===== config.mk =====
export PLATFORM = asap7
export DESIGN_NAME = glyph_anchor_ctrl
export DESIGN_NICKNAME = d
export VERILOG_FILES = /design/src/rtl/glyph_anchor_ctrl.sv
export SDC_FILE = /design/constraint.sdc
export NUM_CORES = 1
export LEC_CHECK = 0
export BUFFER_PORTS_ARGS = -buffer_cell BUFx2_ASAP7_75t_R
export CELL_PAD_IN_SITES_DETAIL_PLACEMENT = 0
export CELL_PAD_IN_SITES_GLOBAL_PLACEMENT = 1
export CORE_UTILIZATION = 28
export CORNER = TC
export DETAILED_ROUTE_END_ITERATION = 10
export PLACE_DENSITY = 0.58
export RECOVER_POWER = 100
export SYNTH_ARGS = -nofsm -noshare
export SYNTH_HDL_FRONTEND = slang
export SYNTH_SLANG_ARGS = --single-unit
export TNS_END_PERCENT = 10

===== constraint.sdc =====
# times in ps, capacitances in fF
create_clock -name clk -period 500 [get_ports clk]
set_input_delay 50 -clock clk [delete_from_list [all_inputs] [get_ports clk]]
set_output_delay 50 -clock clk [all_outputs]
set_load 1 [all_outputs]

===== src/rtl/glyph_anchor_ctrl.sv =====
// glyph_anchor_ctrl: frame-synchronous anchor/enable sequencer (slide, blink, hold) for a glyph row
module glyph_anchor_ctrl #(
    parameter logic [9:0] X_POS       = 10'd224,
    parameter logic [9:0] Y_START     = 10'd0,
    parameter logic [9:0] Y_FINAL     = 10'd200,
    parameter logic [9:0] STEP        = 10'd4,
    parameter logic [5:0] BLINK_HALF  = 6'd15,
    parameter logic [3:0] BLINK_COUNT = 4'd3
) (
    input  logic       clk,
    input  logic       rst,
    input  logic       frame_tick,
    input  logic       show,
    input  logic       hide,
    output logic [9:0] x0,
    output logic [9:0] y0,
    output logic       en,
    output logic       busy
);
    typedef enum logic [1:0] {IDLE, SLIDE, BLINK, HOLD} state_t;
    state_t      state, state_n;
    logic [9:0]  y0_n;
    logic        en_n;
    logic [5:0]  cnt, cnt_n, cnt_inc;
    logic [3:0]  blinks, blinks_n, blinks_inc;
    logic [10:0] sum;
    logic        show_p, hide_p, show_req, hide_req;

    assign x0         = X_POS;
    assign busy       = state != IDLE;
    assign show_req   = show_p | show;
    assign hide_req   = hide_p | hide;
    assign sum        = {1'b0, y0} + {1'b0, STEP};
    assign cnt_inc    = cnt + 6'd1;
    assign blinks_inc = blinks + 4'd1;

    // State, outputs, counters and sticky request flags; flags are consumed at every tick
    always_ff @(posedge clk or posedge rst) begin
        if (rst) begin
            state  <= IDLE;
            y0     <= Y_START;
            en     <= 1'b0;
            cnt    <= '0;
            blinks <= '0;
            show_p <= 1'b0;
            hide_p <= 1'b0;
        end else begin
            state  <= state_n;
            y0     <= y0_n;
            en     <= en_n;
            cnt    <= cnt_n;
            blinks <= blinks_n;
            show_p <= frame_tick ? 1'b0 : show_req;
            hide_p <= frame_tick ? 1'b0 : hide_req;
        end
    end

    // Next-state evaluation, only acting on frame ticks so renderers never see mid-frame changes
    always_comb begin
        state_n  = state;
        y0_n     = y0;
        en_n     = en;
        cnt_n    = cnt;
        blinks_n = blinks;
        if (frame_tick) begin
            if (hide_req) begin
                state_n  = IDLE;
                y0_n     = Y_START;
                en_n     = 1'b0;
                cnt_n    = '0;
                blinks_n = '0;
            end else begin
                case (state)
                    IDLE: begin
                        y0_n    = Y_START;
                        en_n    = show_req;
                        state_n = show_req ? SLIDE : IDLE;
                    end
                    SLIDE: begin
                        en_n = 1'b1;
                        if (sum >= {1'b0, Y_FINAL}) begin
                            y0_n    = Y_FINAL;
                            state_n = (BLINK_COUNT == 4'd0) ? HOLD : BLINK;
                        end else begin
                            y0_n = sum[9:0];
                        end
                    end
                    BLINK: begin
                        if (cnt_inc == BLINK_HALF) begin
                            cnt_n = '0;
                            en_n  = ~en;
                            if (!en) begin
                                blinks_n = blinks_inc;
                                if (blinks_inc == BLINK_COUNT) begin
                                    state_n  = HOLD;
                                    blinks_n = '0;
                                end
                            end
                        end else begin
                            cnt_n = cnt_inc;
                        end
                    end
                    HOLD: begin
                        en_n = 1'b1;
                        y0_n = Y_FINAL;
                    end
                    default: state_n = IDLE;
                endcase
            end
        end
    end
endmodule


===== asap7_excerpts/config.mk =====
# From asap7/config.mk (excerpt)
# The design's config.mk overrides what is set with ?=.
export DONT_USE_CELLS          = *x1p*_ASAP7* *xp*_ASAP7*
export DONT_USE_CELLS          += SDF* ICG*
export IO_PLACER_H             ?= M4
export IO_PLACER_V             ?= M5
export MIN_ROUTING_LAYER       ?= M2
export MIN_CLK_ROUTING_LAYER   ?= M4
export MAX_ROUTING_LAYER       ?= M7

===== asap7_excerpts/tech.lef =====
# From asap7/lef/asap7_tech_1x_201209.lef (excerpt)
LAYER M1
  TYPE ROUTING ;
  DIRECTION VERTICAL ;
  PITCH 0.036 ;
  WIDTH 0.018 ;
END M1
LAYER M2
  TYPE ROUTING ;
  DIRECTION HORIZONTAL ;
  WIDTH 0.018 ;
  PITCH 0.045 0.036 ;
END M2
LAYER M3
  TYPE ROUTING ;
  DIRECTION VERTICAL ;
  PITCH 0.036 ;
  WIDTH 0.018 ;
END M3
LAYER M4
  TYPE ROUTING ;
  DIRECTION HORIZONTAL ;
  PITCH 0.048 ;
  WIDTH 0.024 ;
END M4
LAYER M5
  TYPE ROUTING ;
  DIRECTION VERTICAL ;
  PITCH 0.048 ;
  WIDTH 0.024 ;
END M5
LAYER M6
  TYPE ROUTING ;
  DIRECTION HORIZONTAL ;
  PITCH 0.064 ;
  WIDTH 0.032 ;
END M6
LAYER M7
  TYPE ROUTING ;
  DIRECTION VERTICAL ;
  PITCH 0.064 ;
  WIDTH 0.032 ;
  TYPE ROUTING ;
  DIRECTION VERTICAL ;
END M7
# From asap7/lef/asap7sc7p5t_28_R_1x_220121a.lef (excerpt)
SITE asap7sc7p5t
  CLASS CORE ;
  SIZE 0.054 BY 0.270 ;
END asap7sc7p5t

===== asap7_excerpts/setRC.tcl =====
# From asap7/setRC.tcl (excerpt)
# Resistance in kohm and capacitance in fF, per um of wire. Final timing uses extracted values instead.
set_layer_rc -layer M2 -resistance 4.62311E-02 -capacitance 1.84542E-01
set_layer_rc -layer M3 -resistance 3.63251E-02 -capacitance 1.53955E-01
set_layer_rc -layer M4 -resistance 2.03083E-02 -capacitance 1.89434E-01
set_layer_rc -layer M5 -resistance 1.93005E-02 -capacitance 1.71593E-01
set_layer_rc -layer M6 -resistance 1.18619E-02 -capacitance 1.76146E-01
set_layer_rc -layer M7 -resistance 1.25311E-02 -capacitance 1.47030E-01
set_wire_rc -signal -resistance 3.23151E-02 -capacitance 1.73323E-01
set_wire_rc -clock -resistance 5.13971E-02 -capacitance 1.44549E-01

===== asap7_excerpts/cells.lib =====
/* An excerpt, not the whole library; the values are those that the flow read. It holds, for a
   selection of cell families, the type with the most total area after synthesis (run 1). It also
   covers part of the worst setup path after layout (run 1). Delay tables are given for some arcs of
   that path. Of an arc's conditions, only those that set its delay on the path are kept. The other
   tables are samples, cut to their first index points. Units and nominal conditions, the same in
   each file, are given once. Other cells, attributes and tables are omitted. */
/* asap7/lib/NLDM/asap7sc7p5t_AO_RVT_TT_nldm_211120.lib.gz */
library (asap7sc7p5t_AO_RVT_TT_nldm_211120) {
  delay_model : table_lookup;
  capacitive_load_unit (1,ff);
  leakage_power_unit : "1pW";
  time_unit : "1ps";
  voltage_unit : "1V";
  nom_temperature : 25;
  nom_voltage : 0.7;
  operating_conditions (PVT_0P7V_25C) {
    process : 1;
    temperature : 25;
    voltage : 0.7;
  }
  lu_table_template (delay_template_7x7_x1) {
    variable_1 : input_net_transition;
    variable_2 : total_output_net_capacitance;
  }
  cell (AO21x1_ASAP7_75t_R) {
    area : 0.08748;
    leakage_power () {
      value : 121.333;
    }
    pin (Y) {
      direction : output;
      function : "(A1 * A2) + (B)";
      max_capacitance : 46.08;
      timing () {
        related_pin : "B";
        timing_sense : positive_unate;
        timing_type : combinational;
        when : "(!A1 * A2)";
        cell_rise (delay_template_7x7_x1) {
          index_1 ("5, 10, 20, 40, 80, 160, 320");
          index_2 ("0.72, 1.44, 2.88, 5.76, 11.52, 23.04, 46.08");
          values ( \
            "13.7514, 16.8361, 22.6744, 34.1131, 56.8478, 102.229, 192.947", \
            "15.5146, 18.6053, 24.4576, 35.9069, 58.6537, 104.035, 194.757", \
            "18.483, 21.5831, 27.4473, 38.9215, 61.6826, 107.088, 197.803", \
            "22.6296, 25.7789, 31.7062, 43.225, 65.9805, 111.4, 202.116", \
            "28.2606, 31.4882, 37.377, 48.9099, 71.7842, 117.224, 207.939", \
            "35.554, 38.9825, 44.9759, 56.4801, 79.2972, 124.937, 215.767", \
            "44.4972, 48.3504, 54.6345, 66.1689, 88.9844, 134.457, 225.524" \
          );
        }
      }
    }
    pin (A1) {
      direction : input;
      capacitance : 0.556025;
    }
    pin (A2) {
      direction : input;
      capacitance : 0.57002;
    }
    pin (B) {
      direction : input;
      capacitance : 0.570737;
    }
  }
}
/* asap7/lib/NLDM/asap7sc7p5t_INVBUF_RVT_TT_nldm_220122.lib.gz */
library (asap7sc7p5t_INVBUF_RVT_TT_nldm_211120) {
  lu_table_template (delay_template_7x7_x1) {
    variable_1 : input_net_transition;
    variable_2 : total_output_net_capacitance;
  }
  cell (BUFx2_ASAP7_75t_R) {
    area : 0.0729;
    leakage_power () {
      value : 136.426;
    }
    pin (Y) {
      direction : output;
      function : "A";
      max_capacitance : 92.16;
    }
    pin (A) {
      direction : input;
      capacitance : 0.534279;
    }
  }
  cell (INVx1_ASAP7_75t_R) {
    area : 0.04374;
    pin (Y) {
      direction : output;
      function : "!A";
      max_capacitance : 46.08;
      timing () {
        related_pin : "A";
        timing_sense : negative_unate;
        timing_type : combinational;
        cell_rise (delay_template_7x7_x1) {
          index_1 ("5, 10, 20, 40, 80, 160, 320");
          index_2 ("0.72, 1.44, 2.88, 5.76, 11.52, 23.04, 46.08");
          values ( \
            "6.90715, 9.84125, 15.5755, 26.9756, 49.6911, 95.0852, 185.841", \
            "8.69936, 11.6159, 17.3129, 28.738, 51.4415, 96.774, 187.526", \
            "11.5932, 15.2686, 21.1646, 32.4575, 55.0418, 100.506, 191.151", \
            "15.6899, 20.6986, 28.2361, 39.9619, 62.513, 107.798, 198.791", \
            "21.0838, 28.1233, 38.7407, 54.3196, 77.9532, 123.03, 213.516", \
            "28.5652, 38.3047, 53.061, 74.7708, 106.1, 154.007, 243.749", \
            "38.8422, 52.0426, 72.259, 102.852, 146.785, 210.057, 305.864" \
          );
        }
      }
    }
    pin (A) {
      direction : input;
      capacitance : 0.619928;
    }
  }
}
/* asap7/lib/NLDM/asap7sc7p5t_SEQ_RVT_TT_nldm_220123.lib */
library (asap7sc7p5t_SEQ_RVT_TT_nldm_220123) {
  power_lut_template (passive_power_template_7x1) {
    variable_1 : input_transition_time;
  }
  cell (DFFASRHQNx1_ASAP7_75t_R) {
    area : 0.37908;
    leakage_power () {
      value : 288.555;
    }
    pin (QN) {
      direction : output;
      function : "IQN";
      max_capacitance : 46.08;
    }
    pin (CLK) {
      direction : input;
      capacitance : 0.462899;
      internal_power () {
        when : "(!D * !RESETN * !SETN * !QN)";
        rise_power (passive_power_template_7x1) {
          index_1 ("5, 10");
          values ( \
            "0.267014, 0.264108" \
          );
        }
      }
    }
    pin (D) {
      direction : input;
      capacitance : 0.561679;
    }
    pin (RESETN) {
      direction : input;
      capacitance : 0.73979;
    }
    pin (SETN) {
      direction : input;
      capacitance : 1.07945;
    }
    ff (IQN,IQNN) {
      clear : "!SETN";
      clocked_on : "CLK";
      next_state : "!D";
      preset : "!RESETN";
    }
  }
}
/* asap7/lib/NLDM/asap7sc7p5t_SIMPLE_RVT_TT_nldm_211120.lib.gz */
library (asap7sc7p5t_SIMPLE_RVT_TT_nldm_211120) {
  lu_table_template (delay_template_7x7_x1) {
    variable_1 : input_net_transition;
    variable_2 : total_output_net_capacitance;
  }
  cell (AND3x1_ASAP7_75t_R) {
    area : 0.08748;
    pin (Y) {
      direction : output;
      function : "(A * B * C)";
      max_capacitance : 46.08;
      timing () {
        related_pin : "C";
        timing_sense : positive_unate;
        timing_type : combinational;
        cell_rise (delay_template_7x7_x1) {
          index_1 ("5, 10, 20, 40, 80, 160, 320");
          index_2 ("0.72, 1.44, 2.88, 5.76, 11.52, 23.04, 46.08");
          values ( \
            "23.3016, 27.0503, 33.5195, 45.324, 68.1895, 113.614, 204.341", \
            "24.2844, 28.0267, 34.4878, 46.3021, 69.1707, 114.61, 205.326", \
            "26.0358, 29.7683, 36.2138, 48.0218, 70.8849, 116.319, 207.043", \
            "28.9377, 32.7618, 39.3041, 51.1692, 74.0579, 119.489, 210.214", \
            "33.3822, 37.2865, 43.9505, 56.0574, 79.0223, 124.483, 215.224", \
            "39.6781, 43.7865, 50.6245, 62.7533, 85.8418, 131.498, 222.377", \
            "48.1156, 52.6303, 59.9047, 72.4038, 95.6326, 141.312, 232.267" \
          );
        }
      }
    }
    pin (A) {
      direction : input;
      capacitance : 0.589755;
    }
    pin (B) {
      direction : input;
      capacitance : 0.553015;
    }
    pin (C) {
      direction : input;
      capacitance : 0.55229;
    }
  }
}

; ---- The excerpt's cells in the synthesized netlist (run 1)
[synth_cell_usage]
columns = lib_cell, count, area_um2
row1 = DFFASRHQNx1, 21, 7.961
row2 = AO21x1, 20, 1.750
row3 = BUFx2, 16, 1.166
row4 = INVx1, 24, 1.050
row5 = AND3x1, 8, 0.700
row6 = other types (22), 80, 8.267
row7 = all cells, 169, 20.893

; ---- Worst setup path after layout (run 1), arc by arc
; Loads are pin plus wire capacitance. Wire resistance can move a delay away from a plain table lookup.
[layout_path_start]
kind = register to register
launch_clock_arrival_ps = 46.8
[layout_path_arcs]
columns = lib_cell, arc, edge_in_out, wire_delay_in_ps, input_transition_ps, fanout, load_fF, arc_delay_ps, t_out_ps
row1 = DFFASRHQNx1, CLK -> QN, rise -> fall, 0.0, 35.9, 11, 9.83, 105.0, 151.8
row2 = INVx1, A -> Y, fall -> rise, 1.1, 87.3, 4, 2.46, 36.8, 189.7
row3 = AND2x2, B -> Y, rise -> rise, 0.1, 43.4, 5, 4.27, 36.4, 226.2
row4 = AND3x1, C -> Y, rise -> rise, 0.3, 25.8, 5, 3.57, 39.8, 266.3
row5 = AND5x1, E -> Y, rise -> rise, 0.4, 38.7, 1, 0.67, 44.8, 311.4
row6 = AO21x1, B -> Y, rise -> rise, 0.1, 16.7, 1, 0.67, 17.3, 328.8
[layout_capture]
arrival_time_ps = 328.9
required_time_ps = 533.4
path_slack_ps = 204.5

==> metrics, run 1 <==
Iteration-0 DRC Markers=26; Starting Density=29.1%; diode count=0; Congestion Overflow GR=0; final wirelength=410 µm; final setup fails=0; RR Endpoint=blinks[1]$_DFFE_PP0P_; worst skew pair latency=48 ps; Worst-Margin Slew=179 ps; Die Y=10.6 µm; Max rail drop VDD=792 µV; Critical Path End Type=flop; Worst Slack Setup Final=204 ps; Clock transition at path regs=36 ps; Syn Area/Cell=0.124 µm²; CTS resizes=0; Num CTS Buffers=3; share of cells above drive strength 1=20.0%; largest net degree at the start of global routing=22; CP max stage delay=105 ps; Min-Delay Endpoint=state[1]$_DFFE_PP0P_; Worst EP required=533 ps; Cells after Synth=169; Setup Skew=4.38 ps; library cells used by synthesis=27; clock root cell=BUFx2; Via Count=1569; setup TNS=0 ps; Buffers & Inverters on Critical Path=1; Fill cells=371; DR pass1 iterations=4; first-pass GRT wire length=669 µm; placed insts=258; number of remaining DRC errors=0; LEAKAGE=15.6 nW; family with the most delay on the worst path=simple AND/OR/NAND/NOR gates; outcome=completed; DPL Wire Length=310 µm; synth warn=1; core area=71.9 µm²; Min Clock Period, post-route=296 ps; Nets=206; unrepaired setup endpoints after global routing=false; Final ANT Viol Nets=0; total die area=113 µm²; Cell Area, Synth=20.9 µm²; power per cell area=3040 nW/µm²; final non-filler cell total=262; clk buf depth=2; Startpoint Class=flop; Yosys reg bits=21; sequential-to-total area share from yosys stat=38.1%; max-cap viol count=0; hold_sp=frame_tick; CTS Hold Bufs=0; Slowest cell on crit path=DFFASRHQNx1; Slew Viols, Final=0; R2R Setup Slk=204 ps; CTS tree=built; critical path class=flop to flop; post-CTS setup buffers=0; cell breakdown of the critical path=INVx1 -> AND2x2 -> AND3x1 -> AND5x1 -> AO21x1; Via density=5.99; Std-Cell Rows=31; port bufs=12; Hold Path Depth=2; Max Freq=3380 MHz; worst hold path type=input port to flop; synthesis-to-finish area growth=14.2%; Wirelength per Cell=1.56 µm; GRT Overall Usage=4.59%; final period utilization=59.1%; Slew headroom=44.1%; Setup WS pre-CTS=209 ps; Boundary Pins=27; H-tree Lvls=1; GP Congestion=0.519; clk sinks=21; Die X=10.6 µm; number of global-route vias before repair=1471; Pwr Total=72.5 µW; Reg2Reg Depth=5; Fin Hold WS=31.4 ps; reg-to-reg startpoint=state[1]$_DFFE_PP0P_; WP data arrival=329 ps; worst-path fanout max=11; final hold vios=0
## worst reg2reg max path, delay by kind of cell, from the launching register on
| kind | cells | stage delay, ps |
|---|---|---|
| AOI/OAI and AO/OA | 1 | 17 |
| buffers and inverters | 1 | 38 |
| DFF | 1 | 105 |
| and+or+nand+nor | 3 | 122 |
## sequential cells by signal (all words and copies together), names as in the netlist
signal  flops
hide_p      1
state       2
show_p      1
cnt         6
blinks      4
en          1
y0          6
## through the flow
| step | cell area [µm²] | util [%] |
|---|---|---|
| 2_1_floorplan | 22.3 | - |
| 3_3_place_gp | 23.6 | 32.8 |
| 3_5_place_dp | 23.6 | 32.8 |
| 4_1_cts | 23.9 | 33.2 |
| 5_1_grt | 23.9 | 33.2 |
| 6_report | 23.9 | 33.2 |
## cells in the mapped netlist
library cell	count	share of area (%)
OA21x2	3	1.5
AND5x1	2	1.1
TIEHIx1	1	0.21
AOI21x1	3	1.7
INVx1	24	5.0
AO21x1	20	8.4
DFFASRHQNx1	21	38
TIELOx1	1	0.21
AND3x1	8	3.3
NAND3x1	1	0.77
OR2x2	5	2.1
AOI22x1	2	1.4
NOR2x1	6	2.5
OAI21x1	6	3.3
AND2x2	11	4.6
AO221x2	1	0.77
BUFx2	16	5.6
OR5x1	3	1.7
INVx2	1	0.28
OA211x2	2	1.1
AO32x1	5	2.8
AND4x1	5	2.4
OR3x1	5	2.1
BUFx6f	2	1.4
OR4x1	5	2.4
NAND2x1	9	3.8
AND5x2	1	1.4
## kinds of logic after synthesis
family / share of synthesized area, %
compound gates: 20.9
buf+inv: 12.3
other cells: 0.419
flops: 38.1
simple gates: 28.3
## layer usage
| layer | routed length (µm) | up-vias | track usage (%) | part of all wire, % |
|---|---|---|---|---|
| M1 | - | 598 | - | - |
| M2 | 161 | 871 | 10.3 | 39 |
| M3 | 195 | 83 | 9.03 | 48 |
| M4 | 31 | 17 | 1.01 | 7.6 |
| M5 | 21 | 0 | 1.99 | 5.1 |
| M6 | 0 | 0 | 0 | 0 |
| M7 | 0 | - | 0 | 0 |
## how the worst max path moves through the flow
stage                         startpoint                     to  slack (ps)  cells after the start
floorplan              y0[2]$_DFFE_PP0P_      y0[4]$_DFFE_PP0P_         246                      5
global placement    state[1]$_DFFE_PP0P_     cnt[2]$_DFFE_PP0P_         211                      5
detailed placement  state[1]$_DFFE_PP0P_     cnt[2]$_DFFE_PP0P_         209                      5
CTS                 state[1]$_DFFE_PP0P_  blinks[1]$_DFFE_PP0P_         204                      5
global route        state[1]$_DFFE_PP0P_  blinks[1]$_DFFE_PP0P_         195                      5
finish              state[1]$_DFFE_PP0P_  blinks[1]$_DFFE_PP0P_         204                      5
## report_power, final
group,switching [mW],leakage [nW],internal [mW]
registers,0.00247,3.06,0.0301
logic,0.00991,12.2,0.00619
clock network,0.0156,0.273,0.00819
total,0.0280,15.6,0.0445
## area by class of cell
type / instances / area, µm² / share of cell area, %
clock buffers: 4 / 0.292 / 1.22
inverters: 25 / 1.11 / 4.65
multi-input cells: 103 / 10.3 / 43.1
flip-flops and latches: 21 / 7.96 / 33.4
well taps: 62 / 1.81 / 7.58
tie cells: 35 / 1.53 / 6.42
repair buffers: 12 / 0.875 / 3.67
## cells in the final DEF (no fill, tap or decap), types with 5 or more instances in the layout
master       netlist  final
AND2x2            11     11
AND3x1             8      8
AND4x1             5      5
AO21x1            20     20
AO32x1             5      5
BUFx2             16     16
DFFASRHQNx1       21     21
INVx1             24     24
NAND2x1            9      9
NOR2x1             6      6
OAI21x1            6      6
OR2x2              5      5
OR3x1              5      5
OR4x1              5      5
TIEHIx1            1     24
TIELOx1            1     11
Note: power is estimated with default switching activity, not from simulation.
==> inputs of run 2 (changes only) <==
clock period = 300 ps   (was 500 ps; I/O delays follow)
==> run 2 against run 1 <==
  * Critical path depth unchanged
  * Non-clock buffer count rose by 6
  * Register-to-register slack got worse by 180 ps
  * Count of clock-buffer cells in the layout did not move
  * Cell count grew 2.3%
  * Utilization increased by 0.39 points
  * Sequential share of layout area decreased by 0.38 points
  * Combinational power rose by 90%
  * First-iteration DRC count increased by 58%
  * Global-route usage increased by 0.12 points
  * Design area rose by 1.2%
  * Worst setup slack worse by 180 ps
  * Critical path type unchanged
==> metrics, run 2 (same netlist as run 1, synthesis figures left out) <==
Nets=212 (+2.9%); wire length on M2=188 µm (+17%); worst-path fanout max=5 (-6); Std-Cell Rows=31 (unchanged); diode count=0 (unchanged); clk buf depth=2 (unchanged); WP data arrival=308 ps (-21 ps); Iteration-0 DRC Markers=41 (+58%); Hold Path Depth=2 (unchanged); Buffers & Inverters on Critical Path=0 (-1); worst hold path type=input port to flop; final hold vios=0 (unchanged); Num CTS Buffers=3 (unchanged); Reg2Reg Depth=5 (unchanged); DR pass1 iterations=4 (unchanged); CP max stage delay=85 ps (-20 ps); Critical Path End Type=flop; total die area=113 µm² (unchanged); RR Endpoint=blinks[3]$_DFFE_PP0P_; family with the most delay on the worst path=simple AND/OR/NAND/NOR gates; CTS tree=built; final non-filler cell total=268 (+2.3%); first-pass GRT wire length=681 µm (+1.8%); power per cell area=5120 nW/µm² (+69%); synthesis-to-finish area growth=15.5%; clock root cell=BUFx2; Clock transition at path regs=39 ps (+3 ps); M4 WL=26 µm (-16%); Slew headroom=40.1% (-3.9 points); GRT Overall Usage=4.71% (+0.12 points); post-CTS setup buffers=0 (unchanged); number of global-route vias before repair=1431 (-2.7%); Slew Viols, Final=0 (unchanged); CP dominant cell by count=AND4x1; port bufs=12 (unchanged); Die X=10.6 µm (unchanged); Largest regs=cnt (6), y0 (6), blinks (4); Max rail drop VDD=1320 µV (+66%); final period utilization=90.7% (+32 points); critical path class=flop to flop; Final ANT Viol Nets=0 (unchanged); Worst EP required=336 ps (-197 ps); Via density=5.96 (-0.56%); largest net degree at the start of global routing=22 (unchanged); Min Clock Period, post-route=272 ps (-23.4 ps); DR top layer=M5; final wirelength=433 µm (+5.6%); unrepaired setup endpoints after global routing=false; H-tree Lvls=1 (unchanged); placed insts=264 (+2.3%); max-cap viol count=0 (unchanged); most frequent cells in the layout=INVx1 (24), TIEHIx1 (24), DFFASRHQNx1 (21), BUFx2 (21), AO21x1 (20); Boundary Pins=27 (unchanged); Starting Density=29.1% (unchanged); Startpoint Class=flop; Slowest cell on crit path=DFFASRHQNx1; LEAKAGE=16.2 nW (+4.4%); core area=71.9 µm² (unchanged); Via Count=1596 (+1.7%); share of cells above drive strength 1=21.8% (+1.8 points); Congestion Overflow GR=0 (unchanged); cell breakdown of the critical path=NOR2x1 -> AND5x1 -> AND4x1 -> AND4x1 -> AO221x2; R2R Setup Slk=28 ps (-177 ps); reg-to-reg startpoint=cnt[2]$_DFFE_PP0P_; Min-Delay Endpoint=state[1]$_DFFE_PP0P_; M3 routed WL=199 µm (+2.1%); final setup fails=0 (unchanged); clk sinks=21 (unchanged); DPL Wire Length=323 µm (+4.0%); worst skew pair latency=48 ps (about the same); setup TNS=0 ps (unchanged); Setup Skew=3.92 ps (-0.463 ps); Fin Hold WS=9.66 ps (-21.8 ps); hold_sp=frame_tick; Max Freq=3670 MHz (+8.6%); Die Y=10.6 µm (unchanged); CTS Hold Bufs=0 (unchanged); number of remaining DRC errors=0 (unchanged); outcome=completed; Wirelength per Cell=1.62 µm (+3.2%); GP Congestion=0.531 (+2.3%); Post-Route Utilization=33.6% (+0.39 points); CTS resizes=0 (unchanged); Worst-Margin Slew=192 ps (+12.6 ps)
-- run 2: area by class of cell --
class,instances,area (µm²)
fill,377,47.7
sequential,21,7.96
timing repair buffer,18,1.33
inverter,25,1.11
tie,35,1.53
multi-input combinational,103,10.1
clock buffer,4,0.292
tap,62,1.81
-- run 2: worst max path at each step --
| stage | from | slack [ps] | cells past startpoint | to |
|---|---|---|---|---|
| floorplan | y0[2]$_DFFE_PP0P_ | 46 | 5 | y0[4]$_DFFE_PP0P_ |
| global placement | cnt[2]$_DFFE_PP0P_ | 37 | 5 | blinks[3]$_DFFE_PP0P_ |
| detailed placement | cnt[2]$_DFFE_PP0P_ | 40 | 5 | blinks[3]$_DFFE_PP0P_ |
| CTS | cnt[2]$_DFFE_PP0P_ | 37 | 5 | blinks[3]$_DFFE_PP0P_ |
| global route | cnt[2]$_DFFE_PP0P_ | 23 | 5 | blinks[3]$_DFFE_PP0P_ |
| finish | cnt[2]$_DFFE_PP0P_ | 28 | 5 | blinks[3]$_DFFE_PP0P_ |
-- run 2: metrics by stage --
step	total power [mW]	cell area, µm²	setup WS, ps
global placement	0.0856	24.1	36.6
finish	0.124	24.1	27.9
detailed placement	0.0851	24.1	39.7
global route	0.129	24.1	23.4
floorplan	0.0819	22.3	46.5
CTS	0.126	24.4	37.5
-- run 2: power by group --
group | switching (mW) | internal (mW)
registers | 0.00212 | 0.0502
clock network | 0.0270 | 0.0137
logic | 0.0191 | 0.0115
total | 0.0483 | 0.0753
-- run 2: worst register-to-register path, stage by stage (launching register included) --
cell and delay (ps):
DFFASRHQNx1 85, NOR2x1 18, AND5x1 57, AND4x1 46, AND4x1 33, AO221x2 22
-- run 2: per-layer routing --
layer | global-route usage [%] | up-vias
M6 | 0 | 0
M7 | 0 | -
M1 | - | 610
M4 | 1.01 | 17
M2 | 11.3 | 885
M3 | 8.80 | 84
M5 | 1.88 | 0
==> inputs of run 3 (changes only) <==
CORE_ASPECT_RATIO = 0.5   (was not set)
==> run 3 against run 2 <==
  * Worst setup slack gained 7.7 ps
  * Sequential cell count is the same
  * Combinational power is essentially flat
  * Via count grew 0.63%
  * Register-to-register slack gained 8 ps
  * Clock skew grew 0.43 ps
  * Total power grew 17%
  * Clock power grew 50%
==> metrics, run 3 (same netlist as run 1, synthesis figures left out) <==
unrepaired setup endpoints after global routing=false; port bufs=12 (unchanged); GRT Overall Usage=4.81% (+0.11 points); LEAKAGE=16.9 nW (+3.9%); Pwr Total=144 µW (+17%); CP dominant cell by count=AND4x1; Die X=14.2 µm (+34%); Clock transition at path regs=28 ps (-11 ps); GP Congestion=0.507 (-4.6%); Nets=213 (+0.47%); area taken by flip-flops and latches=7.96 µm² (unchanged); final non-filler cell total=251 (-6.3%); Via Count=1606 (+0.63%); synthesis-to-finish area growth=14.5%; Slowest cell on crit path=DFFASRHQNx1; critical path class=flop to flop; most frequent cells in the layout=INVx1 (24), TIEHIx1 (24), DFFASRHQNx1 (21), AO21x1 (20), BUFx2 (16); post-CTS setup buffers=0 (unchanged); outcome=completed; Slew Viols, Final=0 (unchanged); CTS Hold Bufs=0 (unchanged); final wirelength=436 µm (+0.69%); number of remaining DRC errors=0 (unchanged); wire length on M2=185 µm (-1.6%); Std-Cell Rows=22 (-29%); cell breakdown of the critical path=NOR2x1 -> AND5x1 -> AND4x1 -> AND4x1 -> AO221x2; Critical Path End Type=flop; diode count=0 (unchanged); Largest regs=cnt (6), y0 (6), blinks (4); max-cap viol count=0 (unchanged); final period utilization=88.1% (-2.6 points); Iteration-0 DRC Markers=35 (-15%); placed insts=247 (-6.4%); CP max stage delay=79 ps (-6 ps); total die area=115 µm² (+1.9%); power per cell area=6020 nW/µm² (+18%); Worst-Margin Slew=186 ps (-5.41 ps); Fill cells=375 (-0.53%); largest net degree at the start of global routing=22 (unchanged); Worst EP required=340 ps (+3 ps); CTS resizes=0 (unchanged); Reg2Reg Depth=5 (unchanged); clk sinks=21 (unchanged); share of cells above drive strength 1=22.2% (+0.38 points); Min Clock Period, post-route=264 ps (-7.72 ps); Congestion Overflow GR=0 (unchanged); number of global-route vias before repair=1495 (+4.5%); Via density=6.40 (+7.4%); M4 WL=36 µm (+38%); setup TNS=0 ps (unchanged); Setup Skew=4.35 ps (+0.426 ps); multi-input combinational cell area=10.1 µm² (unchanged); reg-to-reg startpoint=cnt[2]$_DFFE_PP0P_; R2R Setup Slk=36 ps (+8 ps); final hold vios=0 (unchanged); core area=72.2 µm² (+0.43%); Wirelength per Cell=1.74 µm (+7.5%); clk buf depth=2 (unchanged); Min-Delay Endpoint=state[1]$_DFFE_PP0P_; CTS tree=built; Boundary Pins=27 (unchanged); RR Endpoint=blinks[3]$_DFFE_PP0P_; DPL Wire Length=324 µm (+0.22%); DR pass1 iterations=3 (-1); Max rail drop VDD=1920 µV (+46%); Final ANT Viol Nets=0 (unchanged); worst-path fanout max=5 (unchanged); clock root cell=BUFx4; hold_sp=frame_tick; Num CTS Buffers=3 (unchanged); Die Y=8.11 µm (-24%); Starting Density=28.9% (-0.12 points); H-tree Lvls=1 (unchanged); Hold Path Depth=2 (unchanged); first-pass GRT wire length=713 µm (+4.7%); Slew headroom=41.8% (+1.7 points); Startpoint Class=flop; final setup fails=0 (unchanged); M3 routed WL=201 µm (+1.0%); worst skew pair latency=55 ps (+7 ps); WP data arrival=304 ps (-4 ps); worst hold path type=input port to flop; Max Freq=3780 MHz (+2.9%)
==> run 3: critical path: cells and delay by family (launching register included) <==
| kind | cells | cell delay [ps] |
|---|---|---|
| compound gates | 1 | 22 |
| flops | 1 | 79 |
| simple gates | 4 | 149 |
==> run 3: layout make-up <==
cell class	instances	share of cell area, %
clock buffer	4	2.13
inverter	25	4.63
timing repair buffer	19	5.97
tie	35	6.40
tap	44	5.36
sequential	21	33.3
multi-input combinational	103	42.2
==> run 3: through the flow <==
step                utilization (%)  hold WS, ps  cell area (µm²)  worst slack (ps)
floorplan                         -         50.6             22.3              46.5
global placement               32.8         63.1             23.6              37.5
detailed placement             32.8         64.4             23.6              37.5
CTS                            33.5         5.91             24.2              40.8
global route                   33.2         6.86             23.9              27.6
finish                         33.2         5.14             23.9              35.6
==> run 3: how the worst max path moves through the flow <==
stage / start / end / slack, ps / depth (start not counted)
5_1_grt: cnt[2]$_DFFE_PP0P_ / blinks[3]$_DFFE_PP0P_ / 28 / 5
4_1_cts: cnt[2]$_DFFE_PP0P_ / blinks[3]$_DFFE_PP0P_ / 41 / 5
2_1_floorplan: y0[2]$_DFFE_PP0P_ / y0[4]$_DFFE_PP0P_ / 46 / 5
3_5_place_dp: hide_p$_DFF_PP0_ / cnt[2]$_DFFE_PP0P_ / 38 / 4
6_report: cnt[2]$_DFFE_PP0P_ / blinks[3]$_DFFE_PP0P_ / 36 / 5
3_3_place_gp: hide_p$_DFF_PP0_ / cnt[2]$_DFFE_PP0P_ / 38 / 4
==> run 3: where the power goes <==
part / internal (mW) / switching [mW] / total [mW] / leakage [nW]
Sequential: 0.0504 / 0.00243 / 0.0528 / 3.06
Clock: 0.0321 / 0.0288 / 0.0609 / 0.665
Combinational: 0.0117 / 0.0187 / 0.0304 / 13.2
Total: 0.0942 / 0.0499 / 0.144 / 16.9
==> run 3: routing by layer <==
layer | global-route usage, % | vias to the layer above | part of all wire (%)
M3 | 8.95 | 74 | 46
M1 | - | 612 | -
M5 | 1.25 | 0 | 2.8
M7 | 0 | - | 0
M4 | 2.00 | 15 | 8.3
M2 | 11.4 | 905 | 42
M6 | 0 | 0 | 0
